The PDK used here is IHP SG13G2 with a modified .lib file: the timing, capacitance and power values were changed, while the .lef, .gds and wire RC files are unchanged. All results below are for the modified .lib, and differ from what the original PDK gives.

==> src/rtl/pipe_stage_buf_pkg.sv <==
// Shared pipeline types: stage handshake bundle, buffer defaults and per-stage payload widths.
// Stage buffers are instantiated with WIDTH set to one of the *_W constants below.
package pipes;

  typedef struct packed {
    logic valid;
  } stage_hs_t;

  localparam int unsigned PIPE_BUF_DEPTH = 2;
  localparam int unsigned PIPE_STALL_W   = 32;

  typedef struct packed {
    logic [31:0] pc;
    logic [31:0] instr;
  } fetch_data_t;

  typedef struct packed {
    logic [31:0] pc;
    logic [4:0]  rd;
    logic [31:0] rs1_val;
    logic [31:0] rs2_val;
    logic [31:0] imm;
    logic [5:0]  op;
  } decode_data_t;

  typedef struct packed {
    logic [31:0] pc;
    logic [4:0]  rd;
    logic [31:0] result;
    logic [31:0] store_data;
    logic [5:0]  op;
  } exec_data_t;

  typedef struct packed {
    logic [4:0]  rd;
    logic [31:0] result;
    logic        wen;
  } mem_data_t;

  typedef struct packed {
    logic [4:0]  rd;
    logic [31:0] wdata;
    logic        wen;
  } wb_data_t;

  localparam int unsigned FETCH_W  = $bits(fetch_data_t);
  localparam int unsigned DECODE_W = $bits(decode_data_t);
  localparam int unsigned EXEC_W   = $bits(exec_data_t);
  localparam int unsigned MEM_W    = $bits(mem_data_t);
  localparam int unsigned WB_W     = $bits(wb_data_t);

  // A single-entry buffer still needs a 1-bit pointer to keep port widths legal.
  function automatic int unsigned ptr_width(int unsigned depth);
    return (depth > 1) ? $clog2(depth) : 1;
  endfunction

endpackage

==> src/rtl/pipe_stage_buf_wrap_ptr.sv <==
// Circular-buffer index: advances on en_i, wraps DEPTH-1 -> 0, synchronous clear and reset.
// clr_i wins over en_i so a flush always lands the pointer on entry 0.
module pipe_wrap_ptr
  import pipes::*;
#(
  parameter int unsigned DEPTH = 2
) (
  input  logic                         clk_i,
  input  logic                         srst_ni,
  input  logic                         clr_i,
  input  logic                         en_i,
  output logic [ptr_width(DEPTH)-1:0]  ptr_o
);

  localparam int unsigned PtrW = ptr_width(DEPTH);
  localparam logic [PtrW-1:0] LastIdx = PtrW'(DEPTH - 1);

  logic [PtrW-1:0] ptr_q, ptr_d;

  always_comb begin
    ptr_d = ptr_q;
    if (clr_i) begin
      ptr_d = '0;
    end else if (en_i) begin
      ptr_d = (ptr_q == LastIdx) ? '0 : ptr_q + PtrW'(1);
    end
  end

  always_ff @(posedge clk_i) begin
    if (!srst_ni) begin
      ptr_q <= '0;
    end else begin
      ptr_q <= ptr_d;
    end
  end

  always_comb begin
    ptr_o = ptr_q;
  end

endmodule

==> src/rtl/pipe_stage_buf.sv <==
// Elastic pipeline register: DEPTH-entry circular buffer with valid/ready on both sides,
// flush for squash, occupancy output and a saturating back-pressure stall counter.
module pipe_stage_buf
  import pipes::*;
#(
  parameter int unsigned WIDTH   = 64,
  parameter int unsigned DEPTH   = PIPE_BUF_DEPTH,
  parameter int unsigned STALL_W = PIPE_STALL_W
) (
  input  logic                         clk,
  input  logic                         reset,
  input  logic                         flush,
  input  logic                         in_valid,
  output logic                         in_ready,
  input  logic [WIDTH-1:0]             in_data,
  output logic                         out_valid,
  input  logic                         out_ready,
  output logic [WIDTH-1:0]             out_data,
  output logic [$clog2(DEPTH+1)-1:0]   count,
  output logic [STALL_W-1:0]           stall_cycles
);

  localparam int unsigned PtrW = ptr_width(DEPTH);
  localparam int unsigned CntW = $clog2(DEPTH + 1);
  localparam logic [CntW-1:0] CntFull = CntW'(DEPTH);

  logic [CntW-1:0]    cnt_q, cnt_d;
  logic [STALL_W-1:0] stall_q, stall_d;
  logic [WIDTH-1:0]   mem_q [DEPTH];
  logic [WIDTH-1:0]   mem_d [DEPTH];
  logic [PtrW-1:0]    head, tail;
  stage_hs_t          in_hs, out_hs;
  logic               push, pop, mem_we;

  // Handshake state derives from cnt_q only, so out_ready never reaches in_ready.
  always_comb begin
    in_hs.valid  = in_valid;
    out_hs.valid = (cnt_q != '0);
    in_ready     = (cnt_q != CntFull);
    out_valid    = out_hs.valid;
    push         = in_hs.valid & in_ready;
    pop          = out_hs.valid & out_ready;
    mem_we       = push & ~flush & reset;
  end

  always_comb begin
    cnt_d = cnt_q;
    if (flush) begin
      cnt_d = '0;
    end else if (push && !pop) begin
      cnt_d = cnt_q + CntW'(1);
    end else if (pop && !push) begin
      cnt_d = cnt_q - CntW'(1);
    end
  end

  // Stalls observed during a flush cycle still count.
  always_comb begin
    stall_d = stall_q;
    if (out_valid && !out_ready && (stall_q != '1)) begin
      stall_d = stall_q + STALL_W'(1);
    end
  end

  always_comb begin
    mem_d = mem_q;
    if (mem_we) begin
      mem_d[tail] = in_data;
    end
  end

  always_ff @(posedge clk) begin
    if (!reset) begin
      cnt_q   <= '0;
      stall_q <= '0;
    end else begin
      cnt_q   <= cnt_d;
      stall_q <= stall_d;
    end
  end

  // Payload storage is deliberately not reset; cnt_q gates everything read from it.
  always_ff @(posedge clk) begin
    mem_q <= mem_d;
  end

  pipe_wrap_ptr #(
    .DEPTH (DEPTH)
  ) u_head_ptr (
    .clk_i   (clk),
    .srst_ni (reset),
    .clr_i   (flush),
    .en_i    (pop),
    .ptr_o   (head)
  );

  pipe_wrap_ptr #(
    .DEPTH (DEPTH)
  ) u_tail_ptr (
    .clk_i   (clk),
    .srst_ni (reset),
    .clr_i   (flush),
    .en_i    (push),
    .ptr_o   (tail)
  );

  always_comb begin
    out_data     = out_valid ? mem_q[head] : '0;
    count        = cnt_q;
    stall_cycles = stall_q;
  end

endmodule

==> config.mk <==
export PLATFORM = ihp-sg13g2
export DESIGN_NAME = pipe_stage_buf
export DESIGN_NICKNAME = d
export VERILOG_FILES = /design/src/rtl/pipe_stage_buf_pkg.sv /design/src/rtl/pipe_stage_buf_wrap_ptr.sv /design/src/rtl/pipe_stage_buf.sv
export SDC_FILE = /design/constraint.sdc
export NUM_CORES = 1
export LEC_CHECK = 0
export BUFFER_PORTS_ARGS = -buffer_cell sg13g2_buf_4
export CAP_MARGIN = 10
export CORE_UTILIZATION = 45
export CTS_CLUSTER_DIAMETER = 30
export DETAILED_ROUTE_END_ITERATION = 10
export GPL_TIMING_DRIVEN = 0
export LIB_FILES = /design/modified/sg13g2_stdcell_typ_1p20V_25C.lib
export PLACE_DENSITY = 0.69
export SLEW_MARGIN = 25
export SYNTH_ARGS = -nofsm -noshare
export SYNTH_HDL_FRONTEND = slang
export SYNTH_SLANG_ARGS = --single-unit
==> constraint.sdc <==
create_clock -name clk -period 1.4 [get_ports clk]
set_input_delay 0.28 -clock clk [delete_from_list [all_inputs] [get_ports clk]]
set_output_delay 0.28 -clock clk [all_outputs]
set_load 0.02 [all_outputs]
==> ihp-sg13g2_excerpts/config.mk <==
# Excerpt of ihp-sg13g2/config.mk
# The design's config.mk overrides what is set with ?=.
export DONT_USE_CELLS += \
sg13g2_lgcp_1 \
sg13g2_sighold \
sg13g2_slgcp_1 \
sg13g2_dfrbp_2
export IO_PLACER_V ?= Metal2
export IO_PLACER_H ?= Metal3
export CORE_MARGIN ?= 17.5
export PLACE_DENSITY ?= 0.65
export MIN_ROUTING_LAYER    ?= Metal2
export MAX_ROUTING_LAYER    ?= Metal5
==> ihp-sg13g2_excerpts/tech.lef <==
# Excerpt of ihp-sg13g2/lef/sg13g2_tech.lef
LAYER Metal2
  TYPE ROUTING ;
  DIRECTION VERTICAL ;
  PITCH 0.48 ;
  WIDTH 0.20 ;
END Metal2
LAYER Metal3
  TYPE ROUTING ;
  DIRECTION HORIZONTAL ;
  PITCH 0.42 ;
  WIDTH 0.20 ;
END Metal3
LAYER Metal4
  TYPE ROUTING ;
  DIRECTION VERTICAL ;
  PITCH 0.48 ;
  WIDTH 0.20 ;
END Metal4
LAYER Metal5
  TYPE ROUTING ;
  DIRECTION HORIZONTAL ;
  PITCH 0.42 ;
  WIDTH 0.20 ;
END Metal5
# Excerpt of ihp-sg13g2/lef/sg13g2_stdcell.lef
SITE CoreSite
  CLASS CORE ;
  SIZE 0.48 BY 3.78 ;
END CoreSite
==> ihp-sg13g2_excerpts/setRC.tcl <==
# Excerpt of ihp-sg13g2/setRC.tcl
# Resistance in kohm and capacitance in pF, per um of wire. Final timing uses extracted values instead.
set_layer_rc -layer Metal2 -resistance 2.53519E-03 -capacitance 1.69121E-04
set_layer_rc -layer Metal3 -resistance 1.54329E-03 -capacitance 1.82832E-04
set_layer_rc -layer Metal4 -resistance 6.31424E-04 -capacitance 1.66454E-04
set_layer_rc -layer Metal5 -resistance 6.84051E-04 -capacitance 8.57431E-05
set_wire_rc -signal -resistance 2.07259E-03 -capacitance 1.73072E-04
set_wire_rc -clock -resistance 2.48603E-03 -capacitance 1.44812E-04
==> ihp-sg13g2_excerpts/modified/cells.lib <==
/* modified .lib (not the original values) */
/* Excerpt of the modified library that the flow read. Cells: for some kinds of gate, the type with
   the most total area after synthesis of the first run. It also covers part of the worst setup path
   after synthesis of the first run. Delay tables are given for some arcs of that path, cut to the
   rows and columns near its slews and loads. Where several tables fit an arc's edges, the slowest
   sets its delay; tables that set no delay on this path are left out. Further tables are examples,
   with their first few index points only. Everything else is left out. */
/* /design/modified/sg13g2_stdcell_typ_1p20V_25C.lib (modified) */
library (sg13g2_stdcell_typ_1p20V_25C) {
  delay_model : table_lookup;
  capacitive_load_unit (1,pf);
  leakage_power_unit : "1pW";
  time_unit : "1ns";
  voltage_unit : "1V";
  nom_voltage : 1.2;
  power_lut_template (POWER_7x7ds1) {
    variable_1 : input_transition_time;
    variable_2 : total_output_net_capacitance;
  }
  lu_table_template (TIMING_DELAY_7x7ds1) {
    variable_1 : input_net_transition;
    variable_2 : total_output_net_capacitance;
  }
  power_lut_template (passive_POWER_7x1ds1) {
    variable_1 : input_transition_time;
  }
  cell (sg13g2_a21oi_1) {
    area : 9.072;
    cell_leakage_power : 195.756;
    pin (Y) {
      direction : "output";
      function : "!((A1*A2)+B1)";
      max_capacitance : 0.3;
      timing () {
        related_pin : "A1";
        timing_sense : negative_unate;
        timing_type : combinational;
        cell_rise (TIMING_DELAY_7x7ds1) {
          index_1 ("0.0186, 0.0966");
          index_2 ("0.001, 0.0234, 0.039");
          values ( \
            "0.0464411, 0.176916, 0.266049", \
            "0.0719213, 0.20905, 0.298603" \
          );
        }
      }
      internal_power () {
        related_pin : "B1";
        rise_power (POWER_7x7ds1) {
          index_1 ("0.0186, 0.0966");
          index_2 ("0.001, 0.0234");
          values ( \
            "0.00171973, 0.00206285", \
            "0.00167415, 0.00187201" \
          );
        }
      }
    }
    pin (A1) {
      direction : "input";
      capacitance : 0.00328517;
    }
    pin (A2) {
      direction : "input";
      capacitance : 0.00332394;
    }
    pin (B1) {
      direction : "input";
      capacitance : 0.00313734;
    }
  }
  cell (sg13g2_and2_1) {
    area : 9.072;
    cell_leakage_power : 322.007;
    pin (X) {
      direction : "output";
      function : "(A*B)";
      max_capacitance : 0.3;
      timing () {
        related_pin : "A";
        timing_sense : positive_unate;
        timing_type : combinational;
        cell_rise (TIMING_DELAY_7x7ds1) {
          index_1 ("0.0186, 0.0966, 0.174");
          index_2 ("0.001, 0.0234");
          values ( \
            "0.0351377, 0.0715935", \
            "0.0521982, 0.0891699", \
            "0.0633938, 0.100803" \
          );
        }
      }
    }
    pin (A) {
      direction : "input";
      capacitance : 0.00259341;
    }
    pin (B) {
      direction : "input";
      capacitance : 0.00258684;
    }
  }
  cell (sg13g2_buf_1) {
    area : 7.2576;
    cell_leakage_power : 161.063;
    pin (X) {
      direction : "output";
      function : "A";
      max_capacitance : 0.3;
      timing () {
        related_pin : "A";
        timing_sense : positive_unate;
        timing_type : combinational;
        cell_rise (TIMING_DELAY_7x7ds1) {
          index_1 ("0.0186, 0.0966");
          index_2 ("0.001, 0.0234, 0.039, 0.0648");
          values ( \
            "0.0273355, 0.0634233, 0.0873901, 0.12695", \
            "0.0456359, 0.0820754, 0.106081, 0.14558" \
          );
        }
      }
    }
    pin (A) {
      direction : "input";
      capacitance : 0.00237656;
    }
  }
  cell (sg13g2_dfrbpq_1) {
    area : 48.9888;
    cell_leakage_power : 633.04;
    pin (Q) {
      direction : "output";
      function : "IQ";
      max_capacitance : 0.3;
      timing () {
        related_pin : "CLK";
        timing_sense : non_unate;
        timing_type : rising_edge;
        cell_rise (TIMING_DELAY_7x7ds1) {
          index_1 ("0.0186, 0.0966");
          index_2 ("0.001, 0.0234");
          values ( \
            "0.0844085, 0.11964", \
            "0.104697, 0.140239" \
          );
        }
      }
    }
    pin (CLK) {
      direction : "input";
      capacitance : 0.0034344;
      internal_power () {
        rise_power (passive_POWER_7x1ds1) {
          index_1 ("0.0186, 0.0966, 0.174");
          values ( \
            "0.00718042, 0.00692933, 0.00694648" \
          );
        }
      }
    }
    pin (D) {
      direction : "input";
      capacitance : 0.00176033;
    }
    pin (RESET_B) {
      direction : "input";
      capacitance : 0.00630746;
    }
    ff (IQ,IQN) {
      clear : "RESET_B'";
      clocked_on : "CLK";
      next_state : "D";
    }
  }
  cell (sg13g2_inv_1) {
    area : 5.4432;
    cell_leakage_power : 85.0543;
    pin (Y) {
      direction : "output";
      function : "!(A)";
      max_capacitance : 0.3;
      timing () {
        related_pin : "A";
        timing_sense : negative_unate;
        timing_type : combinational;
        cell_rise (TIMING_DELAY_7x7ds1) {
          index_1 ("0.0186, 0.0966");
          index_2 ("0.001, 0.0234");
          values ( \
            "0.0187139, 0.0772562", \
            "0.0362484, 0.115915" \
          );
        }
      }
    }
    pin (A) {
      direction : "input";
      capacitance : 0.00255203;
    }
  }
  cell (sg13g2_mux2_1) {
    area : 18.144;
    cell_leakage_power : 495.141;
    pin (X) {
      direction : "output";
      function : "(!S*A0)+(S*A1)";
      max_capacitance : 0.3;
      timing () {
        related_pin : "S";
        timing_sense : negative_unate;
        timing_type : combinational;
        when : "(A0 * !A1)";
        cell_fall (TIMING_DELAY_7x7ds1) {
          index_1 ("0.0966, 0.174");
          index_2 ("0.001, 0.0234, 0.039");
          values ( \
            "0.0963155, 0.133278, 0.153578", \
            "0.108229, 0.145126, 0.165509" \
          );
        }
      }
      internal_power () {
        related_pin : "S";
        rise_power (POWER_7x7ds1) {
          index_1 ("0.0186, 0.0966");
          index_2 ("0.001, 0.0234");
          values ( \
            "0.00753372, 0.00784962", \
            "0.00745791, 0.00775779" \
          );
        }
      }
    }
    pin (A0) {
      direction : "input";
      capacitance : 0.00264152;
    }
    pin (A1) {
      direction : "input";
      capacitance : 0.00274038;
    }
    pin (S) {
      direction : "input";
      capacitance : 0.00479779;
    }
  }
  cell (sg13g2_nand2b_1) {
    area : 9.072;
    cell_leakage_power : 140.194;
    pin (Y) {
      direction : "output";
      function : "!(!A_N*B)";
      max_capacitance : 0.3;
      timing () {
        related_pin : "B";
        timing_sense : negative_unate;
        timing_type : combinational;
        cell_fall (TIMING_DELAY_7x7ds1) {
          index_1 ("0.0186, 0.0966");
          index_2 ("0.001, 0.0234, 0.039");
          values ( \
            "0.0249846, 0.087454, 0.129665", \
            "0.0403716, 0.110858, 0.153679" \
          );
        }
      }
    }
    pin (A_N) {
      direction : "input";
      capacitance : 0.00289241;
    }
    pin (B) {
      direction : "input";
      capacitance : 0.00390273;
    }
  }
  cell (sg13g2_nor2_1) {
    area : 7.2576;
    cell_leakage_power : 88.7281;
    pin (Y) {
      direction : "output";
      function : "!(A+B)";
      max_capacitance : 0.3;
    }
    pin (A) {
      direction : "input";
      capacitance : 0.00374004;
    }
    pin (B) {
      direction : "input";
      capacitance : 0.00359044;
    }
  }
  cell (sg13g2_nor3_1) {
    area : 9.072;
    pin (Y) {
      direction : "output";
      function : "!(A+B+C)";
      max_capacitance : 0.3;
      timing () {
        related_pin : "B";
        timing_sense : negative_unate;
        timing_type : combinational;
        cell_rise (TIMING_DELAY_7x7ds1) {
          index_1 ("0.0186, 0.0966");
          index_2 ("0.001, 0.0234");
          values ( \
            "0.0613428, 0.232342", \
            "0.0829753, 0.257049" \
          );
        }
      }
    }
    pin (A) {
      direction : "input";
      capacitance : 0.00370351;
    }
    pin (B) {
      direction : "input";
      capacitance : 0.00371738;
    }
    pin (C) {
      direction : "input";
      capacitance : 0.00356547;
    }
  }
  cell (sg13g2_o21ai_1) {
    area : 9.072;
    cell_leakage_power : 238.083;
    pin (Y) {
      direction : "output";
      function : "!((A1+A2)*B1)";
      max_capacitance : 0.3;
      timing () {
        related_pin : "A1";
        timing_sense : negative_unate;
        timing_type : combinational;
        cell_rise (TIMING_DELAY_7x7ds1) {
          index_1 ("0.0186, 0.0966");
          index_2 ("0.001, 0.0234, 0.039");
          values ( \
            "0.0394365, 0.13194, 0.195281", \
            "0.0562555, 0.151059, 0.214566" \
          );
        }
      }
    }
    pin (A1) {
      direction : "input";
      capacitance : 0.00438302;
    }
    pin (A2) {
      direction : "input";
      capacitance : 0.00434278;
    }
    pin (B1) {
      direction : "input";
      capacitance : 0.00417252;
    }
  }
  cell (sg13g2_or3_1) {
    area : 12.7008;
    cell_leakage_power : 251.161;
    pin (X) {
      direction : "output";
      function : "(A+B+C)";
      max_capacitance : 0.3;
      timing () {
        related_pin : "A";
        timing_sense : positive_unate;
        timing_type : combinational;
        cell_rise (TIMING_DELAY_7x7ds1) {
          index_1 ("0.0186, 0.0966");
          index_2 ("0.001, 0.0234, 0.039");
          values ( \
            "0.0426072, 0.08725, 0.116099", \
            "0.0695917, 0.114495, 0.143317" \
          );
        }
      }
    }
    pin (A) {
      direction : "input";
      capacitance : 0.00329467;
    }
    pin (B) {
      direction : "input";
      capacitance : 0.00321009;
    }
    pin (C) {
      direction : "input";
      capacitance : 0.00305191;
    }
  }
  cell (sg13g2_tiehi) {
    area : 7.2576;
    cell_leakage_power : 73.7439;
    pin (L_HI) {
      direction : "output";
      function : "1";
    }
  }
  cell (sg13g2_xor2_1) {
    area : 14.5152;
    cell_leakage_power : 282.77;
    pin (X) {
      direction : "output";
      function : "(A^B)";
      max_capacitance : 0.3;
      timing () {
        related_pin : "A";
        timing_sense : non_unate;
        timing_type : combinational;
        cell_rise (TIMING_DELAY_7x7ds1) {
          index_1 ("0.0186, 0.0966, 0.174");
          index_2 ("0.001, 0.0234");
          values ( \
            "0.0322994, 0.104867", \
            "0.0480368, 0.123072", \
            "0.0576675, 0.138397" \
          );
        }
      }
    }
    pin (A) {
      direction : "input";
      capacitance : 0.00499838;
    }
    pin (B) {
      direction : "input";
      capacitance : 0.00446798;
    }
  }
}
# results with the modified .lib
## Use of the excerpt's cells after synthesis of the first run

Instances and area:

| cell type | count | area of all instances (um^2) |
|---|---|---|
| dfrbpq_1 | 164 | 8034.2 |
| mux2_1 | 142 | 2576.4 |
| a21oi_1 | 81 | 734.8 |
| nand2b_1 | 69 | 626.0 |
| buf_1 | 44 | 319.3 |
| nor2_1 | 28 | 203.2 |
| o21ai_1 | 16 | 145.2 |
| or3_1 | 11 | 139.7 |
| and2_1 | 12 | 108.9 |
| nor3_1 | 8 | 72.6 |
| inv_1 | 13 | 70.8 |
| xor2_1 | 2 | 29.0 |
| tiehi | 1 | 7.3 |
| types not in the excerpt (18) | 142 | 1426.1 |
| all cells | 733 | 14493.4 |

## Worst setup path after synthesis of the first run, arc by arc

No wires, ideal clock.

- Kind: input port to flip-flop
- Input arrival: 0.2800 ns

Arcs:

| cell type | pins | edge in and out | input transition (ns) | fanout | load (pF) | cell delay (ns) | output arrival (ns) |
|---|---|---|---|---|---|---|---|
| buf_1 | A to X | rise to rise | 0.0000 | 5 | 0.0143 | 0.0444 | 0.3244 |
| nand2b_1 | B to Y | rise to fall | 0.0370 | 6 | 0.0206 | 0.0848 | 0.4093 |
| nor3_1 | B to Y | fall to rise | 0.0853 | 1 | 0.0024 | 0.0908 | 0.5000 |
| buf_1 | A to X | rise to rise | 0.0657 | 10 | 0.0350 | 0.0925 | 0.5925 |
| buf_1 | A to X | rise to rise | 0.0828 | 10 | 0.0484 | 0.1172 | 0.7097 |
| mux2_1 | S to X | rise to fall | 0.1126 | 1 | 0.0018 | 0.1000 | 0.8097 |

- Data arrival time: 0.8097 ns
- Data required time: 1.3369 ns
- Path slack: 0.5272 ns

# results with the modified .lib
==> impl_metrics.env, run 1 <==
export IMPL_fmax_mhz=770
export IMPL_violations="fanout limit"
export IMPL_multi_input_area_um2=5890
export IMPL_start_util=0.456
export IMPL_root_buffer="buf_8"
export IMPL_yosysTopAreaCellShare=0.554
export IMPL_vdd_drop_max_uv=13300
export IMPL_dpl_hpwl_um=23600
export IMPL_num_antenna_cells=0
export IMPL_clock_sinks=164
export IMPL_detail_route_wl_per_cell_um=26.0
export IMPL_min_period_over_period=0.928
export IMPL_crit_chain="nor2_2 > buf_1 > buf_1 > buf_1 > buf_1 > a21oi_1 > buf_4"
export IMPL_tapCellCount=0
export IMPL_seqCellArea_um2=8030
export IMPL_dr_wl_metal3_um=13500
export IMPL_routed_wl_metal4_um=274
export IMPL_status="finished, violations left"
export IMPL_hold_violations=0
export IMPL_critPathKind="reg -> out"
export IMPL_setup_viol=0
export IMPL_leakage_nw=1180
export IMPL_syn_avg_cell_area_um2=19.8
export IMPL_worstPathArrival_ns=1.02
export IMPL_ant_nets=0
export IMPL_ys_warn_count=1
export IMPL_synth_most_common_cell="dfrbpq_1"
export IMPL_muxShareOfSynthArea=0.178
export IMPL_antenna_found_initial=0
export IMPL_skew_ns=0.00565
export IMPL_synthFlopType="dfrbpq_1"
export IMPL_ys_seq_area_frac=0.554
export IMPL_vias=6030
export IMPL_cp_max_fo=8
export IMPL_die_area_um2=46000
export IMPL_cts_buffer_depth=3
export IMPL_rows=47
export IMPL_maxSlewViolCount=0
export IMPL_synth_area_top_cells="dfrbpq_1 55%, mux2_1 18%, a21oi_1 5.1%"
export IMPL_fillerInstances=1611
export IMPL_setup_tns_ns=0
export IMPL_synth_comb_area_leader="multiplexers"
export IMPL_crit_required_ns=1.12
export IMPL_die_w_um=214
export IMPL_synth_cell_types=31
export IMPL_rsz0062_at_grt="false"
export IMPL_worst_slack_ns=0.101
export IMPL_pin_count=169
export IMPL_start_kind="flop"
export IMPL_drv_fanout=1
export IMPL_vias_per_cell=5.20
export IMPL_routabilityCongestion=0.534
export IMPL_wirelength_um=30100
export IMPL_worstMarginPinSlew_ns=0.203
export IMPL_grt_pass1_vias=6541
export IMPL_path_common_cell="buf_1"
export IMPL_drv_cap=0
export IMPL_relSlewSlack=0.919
export IMPL_cts_htree_levels=5
export IMPL_power_density_nw_per_um2=548
export IMPL_die_h_um=214
export IMPL_synth_xor_area_share=0.00200
export IMPL_synth_area_leader_cell="dfrbpq_1"
export IMPL_grt_usage=0.0877
export IMPL_cp_slowest_stage_delay_ns=0.13
export IMPL_overflow=0
export IMPL_synth_cells=733
export IMPL_drt_metal2_wl_um=16300
export IMPL_cts_reportedPaths_clkPinSlew_ns=0.02
export IMPL_coreArea_um2=31800
export IMPL_crit_family="buffers and inverters"
export IMPL_cts_buffers=49
export IMPL_area_growth_pct=37.7
export IMPL_slowest_stage="nor2_2"
export IMPL_io_buffers=165
export IMPL_synth_area_um2=14500
export IMPL_drc=0
export IMPL_layout_drive_gt1_share=0.217
export IMPL_hold_class="reg -> reg"
export IMPL_grt_pass1_wl_um=45800
export IMPL_drt_iter0_markers=196
export IMPL_crit_buf_inv=5
export IMPL_synth_compound_area_frac=0.0645
export IMPL_pre_cts_ws_ns=0.192
export IMPL_synth_common_cells="164 x dfrbpq_1, 142 x mux2_1, 81 x a21oi_1"
export IMPL_nets=1226
export IMPL_grt_max_degree=17
export IMPL_cts_tree="done"
export IMPL_yosys_area_share_simple=0.162
export IMPL_post_cts_setup_buffers=0
export IMPL_first_pass_iters=4
export IMPL_ys_ff_latch=164
export IMPL_critPathCaptureType="output port"
export IMPL_fin_crit_ns=1.30
export IMPL_clk_latency_ns=0.19
metrics by stage:
step	cell area, um2	utilization	hold slack [ns]	power (mW)	instances
after floorplan	15700	-	0.161	5.69	896
after global placement	18100	0.568	0.165	6.09	1061
after detailed placement	18400	0.578	0.166	6.15	1106
after CTS	20000	0.628	0.168	11.0	1159
after global routing	20000	0.628	0.163	11.4	1159
final	20000	0.628	0.167	10.9	1159
repair_timing:
action                                  4_1_cts  5_1_grt
resized for setup                             1        0
endpoints found under the setup margin       12        2
pin swaps                                     0        1
gates cloned                                  0        0
hold buffers                                  0        0
cells in the final DEF, fill, tap and decap left out:
cell type,n
a21o_1,2
a21oi_1,81
a21oi_2,2
and2_1,12
and3_1,1
and4_1,6
buf_1,89
buf_16,16
buf_2,7
buf_4,172
buf_8,36
dfrbpq_1,164
inv_1,13
mux2_1,142
nand2_1,77
nand2_2,2
nand2b_1,69
nand3_1,9
nand3b_1,4
nand4_1,7
nor2_1,27
nor2_2,3
nor3_1,8
nor3_2,8
nor4_1,2
nor4_2,4
o21ai_1,16
or3_1,11
or3_2,1
or4_1,2
tiehi,164
xor2_1,2
worst paths after layout:
kind         slack [ns]  startpoint           end  cells past startpoint
max                0.10    count[1]  out_data[51]                      7
min                0.17   mem_q[96]     mem_q[96]                      1
max reg2reg        0.37    count[0]    mem_q[126]                      9
min reg2reg        0.17   mem_q[96]     mem_q[96]                      1
report_power, final:
group,internal (mW),total (mW),switching (mW)
combinational,0.563,1.07,0.504
clock,3.10,4.80,1.69
sequential,4.80,5.07,0.273
sequential cells by signal, indices dropped and copies added (netlist names):
register / cells
count: 2
mem_q: 128
u_tail_ptr.ptr_o: 1
stall_cycles: 32
u_head_ptr.ptr_o: 1
layer usage:
layer | track usage | vias up | share of wire
Metal3 | 0.143 | 28 | 0.45
Metal4 | 0 | 0 | 0.0091
Metal5 | 0 | - | 0
Metal2 | 0.214 | 2649 | 0.54
Metal1 | - | 3353 | -
cell families after synthesis:
kind of cell           after synthesis
multiplexers                       142
AO/OA/AOI/OAI                      101
buffers and inverters               70
XOR/XNOR                             2
AND/OR/NAND/NOR                    253
other                                1
flip-flops                         164
area by class of cell:
| class | instances | share of cell area |
|---|---|---|
| inverters | 13 | 0.00354 |
| repair buffers | 210 | 0.136 |
| clock buffers | 53 | 0.0783 |
| flip-flops and latches | 164 | 0.402 |
| multi-input cells | 498 | 0.295 |
| tie cells | 164 | 0.0596 |
| plain buffers | 57 | 0.0249 |
No activity file was read; power rests on OpenSTA's default activity.
==> run 2: changes to the inputs <==
--- a/config.mk
+++ b/config.mk
@@ -12,7 +12,7 @@
 export DETAILED_ROUTE_END_ITERATION = 10
 export GPL_TIMING_DRIVEN = 0
 export LIB_FILES = /design/modified/sg13g2_stdcell_typ_1p20V_25C.lib
-export PLACE_DENSITY = 0.69
+export PLACE_DENSITY_LB_ADDON = 0.1
 export SLEW_MARGIN = 25
 export SYNTH_ARGS = -nofsm -noshare
 export SYNTH_HDL_FRONTEND = slang
# results with the modified .lib
==> impl_metrics.env, run 2 (synthesis results as in run 1) <==
export IMPL_drv_cap=0
export IMPL_cp_slowest_stage_delay_ns=0.12
export IMPL_crit_chain="nor2_2 > buf_1 > buf_1 > buf_1 > buf_1 > a21oi_1 > buf_4"
export IMPL_io_buffers=165
export IMPL_relSlewSlack=0.919
export IMPL_layout_common_cells="172 x buf_4, 164 x dfrbpq_1, 164 x tiehi, 142 x mux2_1, 89 x buf_1"
export IMPL_num_antenna_cells=0
export IMPL_vdd_drop_max_uv=5940
export IMPL_grt_pass1_wl_um=46000
export IMPL_reg2reg_slack_ns=0.40
export IMPL_critPathCaptureType="output port"
export IMPL_ant_nets=0
export IMPL_cp_max_fo=8
export IMPL_wirelength_um=30100
export IMPL_fin_area_um2=20000
export IMPL_fillerInstances=1599
export IMPL_tapCellCount=0
export IMPL_antenna_found_initial=0
export IMPL_layout_drive_gt1_share=0.217
export IMPL_worstPathArrival_ns=0.98
export IMPL_cts_hold_buf=0
export IMPL_hold_class="reg -> reg"
export IMPL_cts_reportedPaths_clkPinSlew_ns=0.02
export IMPL_clock_sinks=164
export IMPL_skew_ns=0.00406
export IMPL_die_h_um=214
export IMPL_layout_cells_non_filler=1159
export IMPL_p_sw_mw=2.47
export IMPL_overflow=0
export IMPL_rsz0062_at_grt="false"
export IMPL_routed_wl_metal4_um=157
export IMPL_drc=0
export IMPL_pre_cts_ws_ns=0.120
export IMPL_cts_htree_levels=5
export IMPL_grt_usage=0.0881
export IMPL_root_buffer="buf_8"
export IMPL_setup_tns_ns=0
export IMPL_clockPowerShare=0.439
export IMPL_status="finished, violations left"
export IMPL_pwr_share_seq=0.464
export IMPL_min_period_over_period=0.900
export IMPL_fin_total_pwr_mw=10.9
export IMPL_pin_count=169
export IMPL_hp_start="mem_q[7]"
export IMPL_fmax_mhz=794
export IMPL_p_int_mw=8.46
export IMPL_fin_crit_ns=1.26
export IMPL_maxSlewViolCount=0
export IMPL_hold_violations=0
export IMPL_whs_ns=0.167
export IMPL_detail_route_wl_per_cell_um=26.0
export IMPL_drt_iter0_markers=174
export IMPL_grt_pass1_vias=6705
export IMPL_cts_buffer_depth=3
export IMPL_vias_per_cell=5.25
export IMPL_drv_fanout=1
export IMPL_start_kind="flop"
export IMPL_rows=47
export IMPL_start_util=0.456
export IMPL_worst_slack_ns=0.141
export IMPL_setup_viol=0
export IMPL_vias=6084
export IMPL_crit_required_ns=1.12
export IMPL_numPlacedInstances=1106
export IMPL_final_common_cell="buf_4"
export IMPL_cts_tree="done"
export IMPL_first_pass_iters=4
export IMPL_dpl_hpwl_um=23500
export IMPL_leakage_nw=1180
export IMPL_critPathKind="reg -> out"
export IMPL_worstMarginPinSlew_ns=0.202
export IMPL_grt_max_degree=17
export IMPL_dpl_cell_area_um2=18400
export IMPL_top_layer="Metal4"
export IMPL_cts_buffers=49
export IMPL_drt_metal2_wl_um=15800
export IMPL_slowest_stage="dfrbpq_1"
export IMPL_routabilityCongestion=0.512
export IMPL_area_growth_pct=37.7
export IMPL_die_area_um2=46000
export IMPL_crit_start="count[1]"
export IMPL_largest_register_ffs=128
export IMPL_clk_latency_ns=0.19
export IMPL_p_comb_frac=0.097
export IMPL_p_sw_frac=0.226
export IMPL_dr_wl_metal3_um=14100
export IMPL_nets=1226
export IMPL_path_common_cell="buf_1"
export IMPL_violations="fanout limit"
export IMPL_power_density_nw_per_um2=548
export IMPL_reg2reg_from="stall_cycles[1]"
export IMPL_final_util=0.628
export IMPL_die_w_um=214
export IMPL_largest_register="mem_q"
export IMPL_coreArea_um2=31800
==> run 2: cell counts in the layout (fill, tap and decap cells not counted) <==
No cell type changed its count.
==> run 2: what timing repair did <==
item | 4_1_cts | 5_1_grt
endpoints found under the setup margin | 0 | 32
setup buffers | 0 | 0
hold endpoints to repair | 0 | 0
gates resized for setup | 0 | 1
==> run 2: area by class of cell <==
class | count | area (um2) | share of cell area
flip-flops and latches | 164 | 8030 | 0.402
tie cells | 164 | 1190 | 0.0596
inverters | 13 | 70.8 | 0.00354
repair buffers | 210 | 2720 | 0.136
clock buffers | 53 | 1560 | 0.0783
multi-input cells | 498 | 5890 | 0.295
plain buffers | 57 | 497 | 0.0249
==> run 2: path summary, 6_finish.rpt <==
check | end | cells past startpoint
worst min-delay path | mem_q[7] | 1
worst max-delay path | out_data[5] | 7
worst max register to register | stall_cycles[22] | 9
worst min register to register | mem_q[7] | 1
==> run 2: power by group through the flow <==
stage | Sequential [mW] | Combinational, mW | Clock [mW]
after CTS | 5.07 | 1.07 | 4.86
after floorplan | 5.01 | 0.684 | 0
after global placement | 5.07 | 1.02 | 0
after global routing | 5.13 | 1.18 | 5.08
after detailed placement | 5.09 | 1.05 | 0
final | 5.07 | 1.06 | 4.80
==> run 2: critical path: cells and delay by family (launching register included) <==
family / cells / cell delay, ns
DFF: 1 / 0.12
AOI/OAI and AO/OA: 1 / 0.10
buffers and inverters: 5 / 0.46
and+or+nand+nor: 1 / 0.11
==> run 2: routing by layer <==
| metal | up-vias | global-route usage |
|---|---|---|
| Metal2 | 2720 | 0.206 |
| Metal4 | 0 | 0 |
| Metal5 | - | 0 |
| Metal3 | 28 | 0.151 |
| Metal1 | 3336 | - |
==> run 3: changes to the inputs <==
--- a/config.mk
+++ b/config.mk
@@ -7,7 +7,9 @@
 export LEC_CHECK = 0
 export BUFFER_PORTS_ARGS = -buffer_cell sg13g2_buf_4
 export CAP_MARGIN = 10
-export CORE_UTILIZATION = 45
+export CELL_PAD_IN_SITES_DETAIL_PLACEMENT = 1
+export CELL_PAD_IN_SITES_GLOBAL_PLACEMENT = 2
+export CORE_UTILIZATION = 41
 export CTS_CLUSTER_DIAMETER = 30
 export DETAILED_ROUTE_END_ITERATION = 10
 export GPL_TIMING_DRIVEN = 0
# results with the modified .lib
==> impl_metrics.env, run 3 (synthesis results as in run 1) <==
export IMPL_die_w_um=223
export IMPL_io_buffers=165
export IMPL_layout_drive_gt1_share=0.217
export IMPL_vdd_drop_max_uv=23300
export IMPL_hold_class="reg -> reg"
export IMPL_p_sw_frac=0.228
export IMPL_cts_htree_levels=5
export IMPL_drt_iter0_markers=143
export IMPL_leakage_nw=1290
export IMPL_rsz0062_at_grt="false"
export IMPL_status="finished, violations left"
export IMPL_critPathCaptureType="output port"
export IMPL_power_density_nw_per_um2=549
export IMPL_grt_pass1_vias=7018
export IMPL_overflow=0
export IMPL_ant_nets=0
export IMPL_critPathKind="reg -> out"
export IMPL_fmax_mhz=782
export IMPL_min_period_over_period=0.913
export IMPL_coreArea_um2=34800
export IMPL_violations="fanout limit"
export IMPL_setup_tns_ns=0
export IMPL_drv_fanout=1
export IMPL_start_util=0.417
export IMPL_p_sw_mw=2.49
export IMPL_cts_buffer_depth=3
export IMPL_post_cts_setup_buffers=0
export IMPL_wirelength_um=32100
export IMPL_fin_area_um2=20000
export IMPL_maxSlewViolCount=0
export IMPL_cp_max_fo=8
export IMPL_antenna_found_initial=0
export IMPL_largest_register="mem_q"
export IMPL_dpl_hpwl_um=25100
export IMPL_tapCellCount=0
export IMPL_largest_register_ffs=128
export IMPL_reg2reg_slack_ns=0.35
export IMPL_drc=0
export IMPL_clock_sinks=164
export IMPL_worstMarginPinSlew_ns=0.210
export IMPL_num_antenna_cells=0
export IMPL_routabilityCongestion=0.523
export IMPL_start_kind="flop"
export IMPL_worstPathArrival_ns=1.00
export IMPL_clockPowerShare=0.439
export IMPL_vias_per_cell=5.27
export IMPL_grt_max_degree=17
export IMPL_layout_common_cells="172 x buf_4, 164 x dfrbpq_1, 164 x tiehi, 142 x mux2_1, 89 x buf_1"
export IMPL_pin_count=169
export IMPL_root_buffer="buf_8"
export IMPL_hold_violations=0
export IMPL_final_util=0.574
export IMPL_top_layer="Metal4"
export IMPL_first_pass_iters=4
export IMPL_routed_wl_metal4_um=97
export IMPL_dr_wl_metal3_um=14700
export IMPL_cts_reportedPaths_clkPinSlew_ns=0.01
export IMPL_crit_required_ns=1.12
export IMPL_layout_cells_non_filler=1159
export IMPL_dpl_cell_area_um2=18400
export IMPL_fin_crit_ns=1.28
export IMPL_drv_cap=0
export IMPL_fillerInstances=2178
export IMPL_die_h_um=223
export IMPL_cts_buffers=49
export IMPL_die_area_um2=49700
export IMPL_fin_total_pwr_mw=11.0
export IMPL_grt_usage=0.0860
export IMPL_grt_pass1_wl_um=48900
export IMPL_p_comb_frac=0.098
export IMPL_detail_route_wl_per_cell_um=27.7
export IMPL_vias=6113
export IMPL_cts_tree="done"
export IMPL_final_common_cell="buf_4"
export IMPL_skew_ns=0.00362
export IMPL_clk_latency_ns=0.19
export IMPL_p_int_mw=8.46
export IMPL_drt_metal2_wl_um=17300
export IMPL_area_growth_pct=37.7
export IMPL_pwr_share_seq=0.463
export IMPL_numPlacedInstances=1106
export IMPL_relSlewSlack=0.916
export IMPL_nets=1226
export IMPL_setup_viol=0
export IMPL_rows=49
run 3: area by class of cell:
class,instances,area (um2),area share
Sequential cell,164,8030,0.402
Clock buffer,53,1560,0.0783
Inverter,13,70.8,0.00354
Timing Repair Buffer,210,2720,0.136
Tie cell,164,1190,0.0596
Buffer,57,497,0.0249
Multi-Input combinational cell,498,5890,0.295
run 3: per-stage QoR:
stage,hold WS (ns),setup slack (ns)
after detailed placement,0.166,0.187
after global placement,0.165,0.304
after floorplan,0.161,0.527
after CTS,0.169,0.00397
after global routing,0.170,0.00659
final,0.167,0.122
run 3: critical path: stages (launching register included):
cell      delay [ns]
dfrbpq_1        0.13
nor2_2          0.11
buf_1           0.08
buf_1           0.12
buf_1           0.08
buf_1           0.13
a21oi_1         0.10
buf_4           0.06
run 3: metal layers:
metal | vias to the layer above | global-route usage
Metal4 | 0 | 0
Metal5 | - | 0
Metal3 | 14 | 0.146
Metal2 | 2755 | 0.204
Metal1 | 3344 | -
run 3: path summary, 6_finish.rpt:
kind	start	cells past startpoint	endpoint
worst max register to register	stall_cycles[1]	9	stall_cycles[22]
worst max-delay path	count[1]	7	out_data[41]
worst min-delay path	mem_q[100]	1	mem_q[100]
worst min register to register	mem_q[100]	1	mem_q[100]
run 3: power by group through the flow:
stage	clock network, mW	registers [mW]	logic [mW]
floorplan	0	5.01	0.684
global placement	0	5.07	1.02
detailed placement	0	5.10	1.07
CTS	4.88	5.08	1.09
global route	5.11	5.13	1.20
finish	4.81	5.07	1.07
run 3: timing repair:
| action | in CTS | in global routing |
|---|---|---|
| hold buffers | 0 | 0 |
| resized for setup | 0 | 1 |
| endpoints found under the setup margin | 0 | 37 |
